<file path="src/rtl/algo_2rw_a50_refr_ctl_pkg.sv">
// Shared types and helpers for the 2rw algo refresh controller.
package algo_2rw_a50_refr_ctl_pkg;

    typedef enum logic [1:0] {
        ST_WAIT = 2'd0,
        ST_RUN  = 2'd1,
        ST_DUE  = 2'd2
    } refr_state_e;

    // With the half-cycle fraction enabled, odd periods are one cycle longer.
    function automatic int unsigned period_sel(
        input int unsigned freq,
        input bit          halfCycle,
        input bit          phase
    );
        return freq + ((halfCycle && phase) ? 32'd1 : 32'd0);
    endfunction

endpackage

</file>
<file path="src/rtl/algo_2rw_a50_refr_ctl_sat_cnt.sv">
// Saturating up-counter used to tally issued refreshes.
module algo_sat_cnt #(
    parameter int W = 16
) (
    input  logic         clk,
    input  logic         rst,
    input  logic         inc,
    output logic [W-1:0] cnt
);

    logic [W-1:0] r_cnt;

    always_ff @(posedge clk) begin
        if (rst) begin
            r_cnt <= '0;
        end else if (inc && (r_cnt != {W{1'b1}})) begin
            r_cnt <= r_cnt + W'(1);
        end
    end

    assign cnt = r_cnt;

endmodule

</file>
<file path="src/rtl/algo_2rw_a50_refr_ctl.sv">
// Refresh pulse generator for the 2rw algo core: periodic refresh with
// bounded host postponement, forced issue and saturating issue count.
module algo_2rw_a50_refr_ctl
    import algo_2rw_a50_refr_ctl_pkg::*;
#(
    parameter int REFRESH = 1,
    parameter int REFFREQ = 6,
    parameter int REFFRHF = 0,
    parameter int MAXPOST = 2,
    parameter int CNTW    = 16
) (
    input  logic            clk,
    input  logic            rst,
    input  logic            ready,
    input  logic            ena,
    input  logic            hold,
    output logic            refr,
    output logic            refr_due,
    output logic            refr_force,
    output logic [CNTW-1:0] refr_cnt,
    output logic            refr_late
);

    localparam int  CW     = $clog2(REFFREQ + 2);
    localparam int  PW     = $clog2(MAXPOST + 2);
    localparam bit  NOPOST = (MAXPOST == 0);

    if (REFFREQ < 4) begin : g_chkFreq
        $error("algo_2rw_a50_refr_ctl: REFFREQ must be at least 4");
    end
    if (MAXPOST >= REFFREQ - 1) begin : g_chkPost
        $error("algo_2rw_a50_refr_ctl: MAXPOST must be below REFFREQ-1");
    end

    refr_state_e   r_state;
    refr_state_e   w_next;
    logic [CW-1:0] r_cnt;
    logic [PW-1:0] r_pc;
    logic          r_phase;
    logic          r_refr;
    logic          r_force;
    logic          r_late;

    logic [CW-1:0] w_periodM1;
    logic          w_active;
    logic          w_due;
    logic          w_pcLast;
    logic          w_issue;
    logic          w_forceIssue;

    assign w_periodM1 = CW'(period_sel(int'(REFFREQ), REFFRHF != 0, r_phase) - 32'd1);
    assign w_active   = ready & ena & (REFRESH != 0);
    assign w_due      = (r_state != ST_WAIT) && (r_cnt == w_periodM1);
    assign w_pcLast   = (int'(r_pc) + 1) >= MAXPOST;

    always_ff @(posedge clk) begin
        if (rst) begin
            r_state <= ST_WAIT;
        end else begin
            r_state <= w_next;
        end
    end

    always_comb begin
        w_next = r_state;
        unique case (r_state)
            ST_WAIT: begin
                if (w_active) w_next = ST_RUN;
            end
            ST_RUN: begin
                if (!w_active)                      w_next = ST_WAIT;
                else if (w_due && hold && !NOPOST)  w_next = ST_DUE;
            end
            ST_DUE: begin
                if (!w_active)             w_next = ST_WAIT;
                else if (!hold || w_pcLast) w_next = ST_RUN;
            end
            default: w_next = ST_WAIT;
        endcase
    end

    // A refresh is only scheduled while the core stays enabled, so a drop
    // of ready/ena in the deciding cycle swallows the pulse.
    always_comb begin
        w_issue      = 1'b0;
        w_forceIssue = 1'b0;
        if (w_active) begin
            unique case (r_state)
                ST_RUN: begin
                    if (w_due && (!hold || NOPOST)) begin
                        w_issue      = 1'b1;
                        w_forceIssue = hold;
                    end
                end
                ST_DUE: begin
                    if (!hold || w_pcLast) begin
                        w_issue      = 1'b1;
                        w_forceIssue = hold;
                    end
                end
                default: ;
            endcase
        end
    end

    assign refr_due = (r_state == ST_DUE);

    // The period counter keeps running through postponement, so the next
    // due point stays anchored to the nominal schedule.
    always_ff @(posedge clk) begin
        if (rst) begin
            r_cnt   <= '0;
            r_pc    <= '0;
            r_phase <= 1'b0;
            r_refr  <= 1'b0;
            r_force <= 1'b0;
            r_late  <= 1'b0;
        end else begin
            r_refr  <= w_issue;
            r_force <= w_forceIssue;
            r_late  <= r_late | w_forceIssue;
            if (!w_active) begin
                r_cnt   <= '0;
                r_phase <= 1'b0;
            end else if (r_state == ST_WAIT) begin
                r_cnt   <= CW'(1);
                r_phase <= 1'b0;
            end else if (w_due) begin
                r_cnt   <= '0;
                r_phase <= ~r_phase;
            end else begin
                r_cnt   <= r_cnt + CW'(1);
            end
            r_pc <= ((r_state == ST_DUE) && (w_next == ST_DUE)) ? r_pc + PW'(1) : '0;
        end
    end

    algo_sat_cnt #(
        .W(CNTW)
    ) u_satCnt (
        .clk(clk),
        .rst(rst),
        .inc(r_refr),
        .cnt(refr_cnt)
    );

    assign refr       = r_refr;
    assign refr_force = r_force;
    assign refr_late  = r_late;

endmodule

</file>
<file path="config.mk">
export PLATFORM = ihp-sg13g2
export DESIGN_NAME = algo_2rw_a50_refr_ctl
export DESIGN_NICKNAME = d
export VERILOG_FILES = /design/src/rtl/algo_2rw_a50_refr_ctl_pkg.sv /design/src/rtl/algo_2rw_a50_refr_ctl_sat_cnt.sv /design/src/rtl/algo_2rw_a50_refr_ctl.sv
export SDC_FILE = /design/constraint.sdc
export NUM_CORES = 1
export LEC_CHECK = 0
export BUFFER_PORTS_ARGS = -buffer_cell sg13g2_buf_4
export CELL_PAD_IN_SITES_DETAIL_PLACEMENT = 1
export CELL_PAD_IN_SITES_GLOBAL_PLACEMENT = 1
export CORE_MARGIN = 25
export CORE_UTILIZATION = 44
export DETAILED_ROUTE_END_ITERATION = 6
export GPL_ROUTABILITY_DRIVEN = 0
export PLACE_DENSITY_LB_ADDON = 0.1
export SYNTH_ARGS = -nofsm -noshare
export SYNTH_HDL_FRONTEND = slang
export SYNTH_HIERARCHICAL = 1
export SYNTH_SLANG_ARGS = --single-unit
</file>
<file path="constraint.sdc">
create_clock -name clk -period 1.43 [get_ports clk]
set_clock_uncertainty 0.15 [all_clocks]
set_input_delay 0.0715 -clock clk [delete_from_list [all_inputs] [get_ports clk]]
set_output_delay 0.0715 -clock clk [all_outputs]
set_load 0.02 [all_outputs]
</file>
==> metrics.txt, run 1 <==
Placed Area 2950 um^2; Buffers & Inverters on Critical Path 3; slowest stage delay, CP 480 ps; max-fanout violation count 0; initial core utilization 45.5%; worst-skew pair later-pin latency 200 ps; post-route ant nets 0; clk sinks 26; CTS tree built; FF-to-FF Start u_satCnt/cnt[5]; Yosys cell types 27; Crit path required time 1350 ps; post-synthesis cell count 143; kind of critical path primary input to flop; fraction of layout cells with a size suffix above 1 16.3%; Die Y 124 um; pwr dens 422 nW/um^2; Worst VDD drop 3.15 mV; hold endpoint r_state[1]; setup violators final 0; area share of the largest cell type after synthesis 53.4%; Crit path arrival time 1290 ps; die width 124 um; CP endpoint kind flop; cell taking the most area after synthesis dfrbpq_1; Non-Filler Instances 209; Metal4 routed WL 42 um; syn avg cell area 16.7 um^2; Static Leak 126 nW; final instance area 3120 um^2; I/O Pins 25; Slew @ Worst Pin 277 ps; critical path depth 5; wire per inst 23.2 um; area occupied by multi-input gates 1030 um^2; Vias per Instance 5.56; GRT overflow 0; Cells on Worst Hold Path 4; Metal2 WL 3.00 mm; fin crit share 95.5%; RSZ-0062 raised after global routing no; IO buf count 24; reg-to-reg slack, setup 120 ps; CTS Root Cell buf_4; die area 15300 um^2; Synth Register Bits 26; Syn. warnings 4; vias 1163; Tot Pwr 0.00132 W; CP Cell Sequence dlygate4sd3_1, buf_4, nand3b_1, dlygate4sd3_1, nor3_1; r2r endpoint u_satCnt/cnt[14]; post-CTS sizing 0; Setup TNS Final 0 ps; mapped cell area 2390 um^2; sequential fraction of the synthesis area 53.4%; # diodes 0; Max Slew Vio Count 0; vias in the first global route 1206; clock buffer depth 2; CP top delay family buffers and inverters; total track usage 4.62%; Fmax 732 MHz; Critical Path Start Type primary input; # fillers 359; outcome finished clean; first-pass GRT wire length 7.93 mm; Most Frequent Cell on Critical Path dlygate4sd3_1; final hold violation count 0; drt total wl 4.84 mm; initial antenna violation count 0; register area 1270 um^2; row count 19; critical path peak fanout 7; Synth area leaders dfrbpq_1 53%, a21oi_1 6.1%, o21ai_1 4.6%; Layout area overhead 30.6%; CORE AREA 5240 um^2; placed insts 197; largest net degree at the start of global routing 9; # Max-Cap Violations 0; hold path start ready; Slew Limit Headroom 89.0%; Metal3 WL 1.80 mm; well tap count 0; fin crit period 1370 ps; Clock transition at path regs 50 ps; Pre-Repair DR Iteration Count 4; Post-DP HPWL 3.76 mm; CTS Buf Count 5; fin nets 214; hold crit path type primary input to flop; htree depth 2; slowest CP cell dlygate4sd3_1; # DRC 0; Worst R2R Path Depth 4; Initial DRC Count 67
==> cells in the final DEF, fill, tap and decap left out, types with 3 or more instances in the layout <==
cell type	instances
a21oi_1	16
and2_1	5
and4_1	3
buf_1	7
buf_4	29
dfrbpq_1	26
dlygate4sd3_1	5
inv_1	11
mux2_1	4
nand2_1	8
nand3_1	8
nand3b_1	3
nand4_1	5
nor2_1	12
nor2b_1	8
nor3_1	4
o21ai_1	12
tiehi	26
==> flip-flops by register name, summed over array words and instances, names as in the netlist <==
| name | cells |
|---|---|
| r_cnt | 3 |
| r_pc | 2 |
| r_state | 2 |
| refr | 1 |
| refr_force | 1 |
| refr_late | 1 |
| u_satCnt/cnt | 16 |
==> metrics by stage <==
step           hold WS [ps]  utilization (%)  worst slack [ps]
2_1_floorplan          46.1                -               209
3_3_place_gp            101             56.3               183
3_5_place_dp            103             56.3               125
4_1_cts                17.1             59.5              96.9
5_1_grt                60.3             59.5              2.20
6_report               63.8             59.5              63.8
==> repair_timing <==
item / in CTS / in global routing
hold endpoints to repair: 8 / 0
hold buffers: 5 / 0
setup endpoints to repair: 0 / 5
setup buffers: 0 / 0
==> worst register-to-register path, stage delays in order, from the launching register on <==
cell and delay, ps:
dfrbpq_1 240, nand4_1 270, nor4_2 300, nand2_2 100
mux2_1 140
==> routing by layer <==
layer	part of all wire [%]	track usage, %
Metal2	62	13.3
Metal3	37	6.04
Metal4	0.87	0
Metal5	0	0
==> worst max-delay path by stage <==
| stage | startpoint | endpoint | slack [ps] |
|---|---|---|---|
| after floorplan | u_satCnt/cnt[4] | u_satCnt/cnt[14] | 210 |
| after global placement | u_satCnt/cnt[5] | u_satCnt/cnt[14] | 180 |
| after detailed placement | u_satCnt/cnt[5] | u_satCnt/cnt[14] | 130 |
| after CTS | u_satCnt/cnt[5] | u_satCnt/cnt[14] | 100 |
| after global routing | u_satCnt/cnt[5] | u_satCnt/cnt[14] | 2 |
| final | rst | r_cnt[1] | 60 |
==> cells by family after synthesis <==
family / share of synthesized area (%)
and+or+nand+nor: 28.1
AOI/OAI and AO/OA: 12.2
DFF: 53.4
buffers and inverters: 2.36
muxes: 3.04
other: 0.913
==> power by group <==
part | switching (W) | total [W] | internal [W]
registers | 0.00000204 | 0.000984 | 0.000982
logic | 0.0000222 | 0.0000378 | 0.0000156
clock network | 0.000160 | 0.000293 | 0.000134
total | 0.000184 | 0.00132 | 0.00113
==> cells in the mapped netlist, drive strengths merged <==
| master | number |
|---|---|
| and3 | 2 |
| a22oi | 1 |
| inv | 9 |
| nand3 | 8 |
| or2 | 2 |
| tiehi | 2 |
| buf | 1 |
| nand2b | 2 |
| nand2 | 9 |
| o21ai | 12 |
| and4 | 3 |
| nand3b | 3 |
| nor3 | 6 |
| tielo | 1 |
| nand4 | 5 |
| a21o | 2 |
| mux2 | 4 |
| a21oi | 16 |
| nor2b | 8 |
| and2 | 5 |
| dfrbpq | 26 |
| or3 | 1 |
| nor2 | 12 |
| nor4 | 3 |
==> cell type report <==
| cell class | count | share of cell area, % |
|---|---|---|
| clock buffers | 5 | 2.33 |
| multi-input cells | 104 | 33.2 |
| clock inverters | 2 | 0.349 |
| flip-flops and latches | 26 | 40.9 |
| tie cells | 27 | 6.29 |
| repair buffers | 36 | 15.4 |
| inverters | 9 | 1.57 |
(Power assumes the default switching activity.)
==> inputs of run 2 (changes only) <==
Settings changed: ABC_AREA set to 1, CORE_UTILIZATION 44 to 43.
==> run 2 against run 1 <==
The flow now finishes with violations (setup timing). Via count up 25%. Design area is 17% higher. Clock-buffer cell count increased by 1. Largest cell class unchanged. Highest routed layer unchanged.
==> metrics.txt, run 2 <==
vias in the first global route 1499; mapped cell area 2510 um^2; cell taking the most area after synthesis dfrbpq_1; I/O Pins 25; slowest CP cell dfrbpq_2; # DRC 0; worst-skew pair later-pin latency 200 ps; PnR worst setup slack -391 ps; failing checks setup timing; Slew Limit Headroom 89.4%; fin crit period 1820 ps; IO buf count 24; Vias per Instance 5.37; RSZ-0062 raised after global routing yes; wire per inst 24.2 um; CP Cell Sequence nand2_2, nor3_2, nand4_1, nor3_2, nand3_1, nor3_2, nand3_1, buf_1, nand2_2, buf_2, nand2_2, a21oi_2; setup violators final 16; GRT overflow 0; die width 126 um; Core Util, Final 66.8%; die area 16000 um^2; CORE AREA 5450 um^2; CTS Root Cell buf_4; final hold violation count 0; largest net degree at the start of global routing 9; outcome complete, but fails checks; clock buffer depth 2; Syn. warnings 4; htree depth 2; Post-DP HPWL 4.15 mm; kind of critical path flop to flop; row count 19; max-fanout violation count 0; CTS tree built; post-route ant nets 0; area share of the largest cell type after synthesis 50.6%; slowest stage delay, CP 200 ps; Synth Register Bits 26; initial antenna violation count 0; critical path peak fanout 4; Crit path required time 1350 ps; Setup TNS Final -5180 ps; top cells by count, synth 32 x nand2_1, 26 x dfrbpq_1, 20 x inv_1; CTS Buf Count 5; clk sinks 26; CP endpoint kind flop; Yosys cell types 25; Layout area overhead 44.7%; well tap count 0; Pre-Repair DR Iteration Count 4; vias 1450; max reg flops 16; # diodes 0; # Max-Cap Violations 0; Critical Path Start Type flop; Clock transition at path regs 50 ps; syn avg cell area 14.8 um^2; CP top delay family simple AND/OR/NAND/NOR gates; most frequent cells in the layout 35 x buf_1, 30 x buf_4, 26 x tiehi; Worst VDD drop 8.70 mV; Slew @ Worst Pin 265 ps; Crit path arrival time 1740 ps; Initial DRC Count 67; Top FF cell, synth dfrbpq_1; Buffers & Inverters on Critical Path 2; Die Y 126 um; initial core utilization 46.2%; drt total wl 6.54 mm; count leader, synth nand2_1; fraction of layout cells with a size suffix above 1 28.1%; Max Slew Vio Count 0; total track usage 5.60%; commonest non-fill, non-tap cell in the layout buf_1; fin crit share 127%; Fmax 549 MHz; Static Leak 98.9 nW; post-synthesis cell count 170; Synth area leaders dfrbpq_1 51%, nand2_1 9.2%, a21oi_1 6.1%; sequential fraction of the synthesis area 50.6%; hold crit path type primary input to flop; pwr dens 369 nW/um^2; first-pass GRT wire length 9.84 mm; fin nets 274
-- run 2: changes by cell type after synthesis, sizes merged, moves of 3 or more --
cell / previous run / this run
mux2: 4 / 0
o21ai: 12 / 2
and2: 5 / 1
xnor2: 0 / 4
nand4: 5 / 1
nand3: 8 / 16
nand2: 9 / 36
and4: 3 / 0
inv: 9 / 23
nor2: 12 / 21
-- run 2: layer usage --
layer,up-vias,wire (um),GRT usage (%)
Metal4,0,349,0.641
Metal2,662,3860,15.5
Metal1,733,-,-
Metal5,-,0,0
Metal3,55,2320,7.30
-- run 2: worst register-to-register path: cells and delay by family (launching register included) --
kind	cells	stage delay (ps)
AOI/OAI and AO/OA	1	70
buffers and inverters	2	210
and+or+nand+nor	9	1060
DFF	1	200
-- run 2: layout make-up --
class	count	area [um^2]
clock buffers	6	79.8
clock inverters	2	10.9
fillers	390	1810
inverters	23	140
multi-input cells	115	1120
flip-flops and latches	26	1280
tie cells	27	196
repair buffers	71	813
-- run 2: cells by family after synthesis --
| logic type | after synthesis | synth area share [%] |
|---|---|---|
| AO/OA/AOI/OAI | 19 | 6.85 |
| buffers and inverters | 26 | 7.94 |
| XOR/XNOR | 4 | 2.31 |
| AND/OR/NAND/NOR | 92 | 31.4 |
| flip-flops | 26 | 50.6 |
| other | 3 | 0.866 |
-- run 2: timing repair --
item	in CTS	in global routing
setup endpoints to repair	16	16
hold buffers	7	0
pin swaps	3	10
endpoints found under the hold margin	10	0
setup buffers	16	7
gates resized for setup	8	23
-- run 2: worst paths after layout --
path | from | endpoint | slack, ps | cells past startpoint
max | u_satCnt/cnt[0] | u_satCnt/cnt[5] | -390 | 12
min | rst | u_satCnt/cnt[10] | 100 | 3
max reg2reg | u_satCnt/cnt[0] | u_satCnt/cnt[5] | -390 | 12
min reg2reg | refr_late | refr_late | 160 | 2
-- run 2: report_power, final --
| part | internal, W | switching (W) |
|---|---|---|
| clock network | 0.000142 | 0.000170 |
| registers | 0.000982 | 0.00000155 |
| logic | 0.0000191 | 0.0000270 |
| total | 0.00114 | 0.000198 |
-- run 2: per-stage QoR --
stage / area [um^2] / hold WS, ps / worst slack (ps) / instances / total power (W)
after floorplan: 2700 / -25.8 / -135 / 194 / 0.00102
after detailed placement: 3170 / 77.3 / -278 / 240 / 0.00103
after global routing: 3640 / 113 / -513 / 270 / 0.00139
after CTS: 3520 / 50.2 / -227 / 271 / 0.00134
final: 3640 / 95.3 / -391 / 270 / 0.00134
after global placement: 3170 / 77.5 / -152 / 240 / 0.00103
==> inputs of run 3 (changes only) <==
Settings changed: CELL_PAD_IN_SITES_DETAIL_PLACEMENT 1 to unset, CELL_PAD_IN_SITES_GLOBAL_PLACEMENT 1 to unset, CORE_UTILIZATION 43 to 32, PLACE_DENSITY_LB_ADDON 0.1 to unset.
==> run 3 against run 2 <==
The run still ends with setup timing unresolved. Sequential power barely moved. Global-route usage down 2.3 points. Clock-buffer cell count is the same. Critical endpoint is now u_satCnt/cnt[10]. Sequential share of layout area grew 1.8 points. Critical path depth fell by 1. Power down 1.6%. Non-clock buffer count shrank 15. Highest routed layer is now Metal5. Worst hold slack improved by 82 ps. Design area decreased by 4.8%. First-iteration DRC count rose by 33%. Via count shrank 15%.
==> metrics.txt, run 3 (synthesis gave the netlist of run 2 again) <==
PnR worst setup slack -197 ps; Metal3 WL 1.83 mm; # DRC 0; post-route ant nets 0; # Max-Cap Violations 0; fin crit share 114%; final hold violation count 0; # fillers 485; failing checks setup timing; worst-skew pair later-pin latency 190 ps; Crit path arrival time 1550 ps; CP Cell Sequence nand2_2, nor3_2, nand4_1, nor3_2, nand3_1, nor3_2, nand3_1, nand2_2, buf_1, nand2_2, a21oi_2; Setup TNS Final -2410 ps; Critical Path Start Type flop; Metal4 routed WL 68 um; Comb pwr share 3.1%; register area 1280 um^2; total track usage 3.32%; Switching Fraction 13.5%; well tap count 0; CORE AREA 7640 um^2; slowest stage delay, CP 190 ps; fin crit period 1630 ps; wire per inst 18.0 um; htree depth 2; kind of critical path flop to flop; GRT overflow 0; Max Slew Vio Count 0; RSZ-0062 raised after global routing yes; Slew @ Worst Pin 219 ps; CP endpoint kind flop; Layout area overhead 37.7%; Static Leak 275 nW; Pre-Repair DR Iteration Count 4; slowest CP cell dfrbpq_2; Die Y 139 um; hold endpoint r_cnt[2]; outcome complete, but fails checks; initial core utilization 32.9%; max reg flops 16; fraction of layout cells with a size suffix above 1 27.1%; clock power share 22.3%; r2r endpoint u_satCnt/cnt[10]; Cells on Worst Hold Path 2; FF-to-FF Start u_satCnt/cnt[1]; IO buf count 24; CTS Buf Count 5; # diodes 0; Post-DP HPWL 3.59 mm; critical path peak fanout 8; WHS 177 ps; CTS tree built; Clock transition at path regs 50 ps; vias 1239; fin nets 259; setup violators final 16; I/O Pins 25; Slew Limit Headroom 91.3%; CTS Root Cell buf_4; vias in the first global route 1227; Metal2 WL 2.66 mm; initial antenna violation count 0; hold crit path type flop to flop; die width 139 um; drt total wl 4.58 mm; Initial DRC Count 89; Worst VDD drop 5.05 mV; die area 19200 um^2; pwr dens 381 nW/um^2; clock buffer depth 2; commonest non-fill, non-tap cell in the layout buf_4; Worst R2R Path Depth 11; Fmax 615 MHz; Crit path required time 1350 ps; Int Pwr 0.00114 W; max-fanout violation count 0; row count 23; most frequent cells in the layout 30 x buf_4, 26 x tiehi, 23 x nand2_1, 23 x buf_1; Vias per Instance 4.86; first-pass GRT wire length 7.35 mm; reg-to-reg slack, setup -200 ps; hold path start r_cnt[2]; area occupied by multi-input gates 1100 um^2; largest net degree at the start of global routing 9; P_sw 0.000178 W; clk sinks 26; Reg power frac 74.6%
run 3: area by class of cell:
type,instances,area share [%]
flip-flops and latches,26,37.0
multi-input cells,115,31.8
repair buffers,56,18.9
tie cells,27,5.66
inverters,23,3.98
clock buffers,6,2.30
clock inverters,2,0.314
run 3: power by group through the flow:
stage	Sequential, W	Combinational, W	Clock (W)
floorplan	0.000998	0.0000191	0
global placement	0.000998	0.0000316	0
detailed placement	0.000998	0.0000317	0
CTS	0.000983	0.0000367	0.000310
global route	0.000982	0.0000452	0.000342
finish	0.000984	0.0000404	0.000295
run 3: metal layers:
metal	vias up	GRT usage, %	share of wire [%]
Metal3	15	5.06	40
Metal1	702	-	-
Metal2	520	8.60	58
Metal5	-	0	0.26
Metal4	2	0	1.5
run 3: worst max-delay path by stage:
stage	cells past startpoint	from	slack (ps)	to
2_1_floorplan	12	u_satCnt/cnt[0]	-130	u_satCnt/cnt[4]
3_3_place_gp	12	u_satCnt/cnt[1]	-130	u_satCnt/cnt[9]
3_5_place_dp	11	u_satCnt/cnt[1]	-190	u_satCnt/cnt[14]
4_1_cts	12	u_satCnt/cnt[1]	-180	u_satCnt/cnt[9]
5_1_grt	11	u_satCnt/cnt[1]	-350	u_satCnt/cnt[10]
6_report	11	u_satCnt/cnt[1]	-200	u_satCnt/cnt[10]
run 3: worst max-delay path, delay by kind of cell, from the launching register on:
kind                   cells  cell delay [ps]
flip-flops                 1              190
AO/OA/AOI/OAI              1               60
buffers and inverters      1              110
AND/OR/NAND/NOR            9             1000
run 3: per-stage QoR:
stage	util (%)	cells	total power (W)	setup WS (ps)	instance area, um^2
3_3_place_gp	41.1	235	0.00103	-131	3140
5_1_grt	45.4	255	0.00137	-350	3460
6_report	45.4	255	0.00132	-197	3460
3_5_place_dp	41.1	235	0.00103	-190	3140
2_1_floorplan	-	194	0.00102	-135	2700
4_1_cts	44.0	251	0.00133	-183	3360
run 3: repair_timing:
| action | 4_1_cts | 5_1_grt |
|---|---|---|
| gates cloned | 0 | 0 |
| pin swaps | 5 | 4 |
| gates resized for setup | 7 | 15 |
| hold buffers | 6 | 1 |
| endpoints found under the hold margin | 10 | 1 |
| endpoints found under the setup margin | 16 | 16 |
| setup buffers | 3 | 4 |
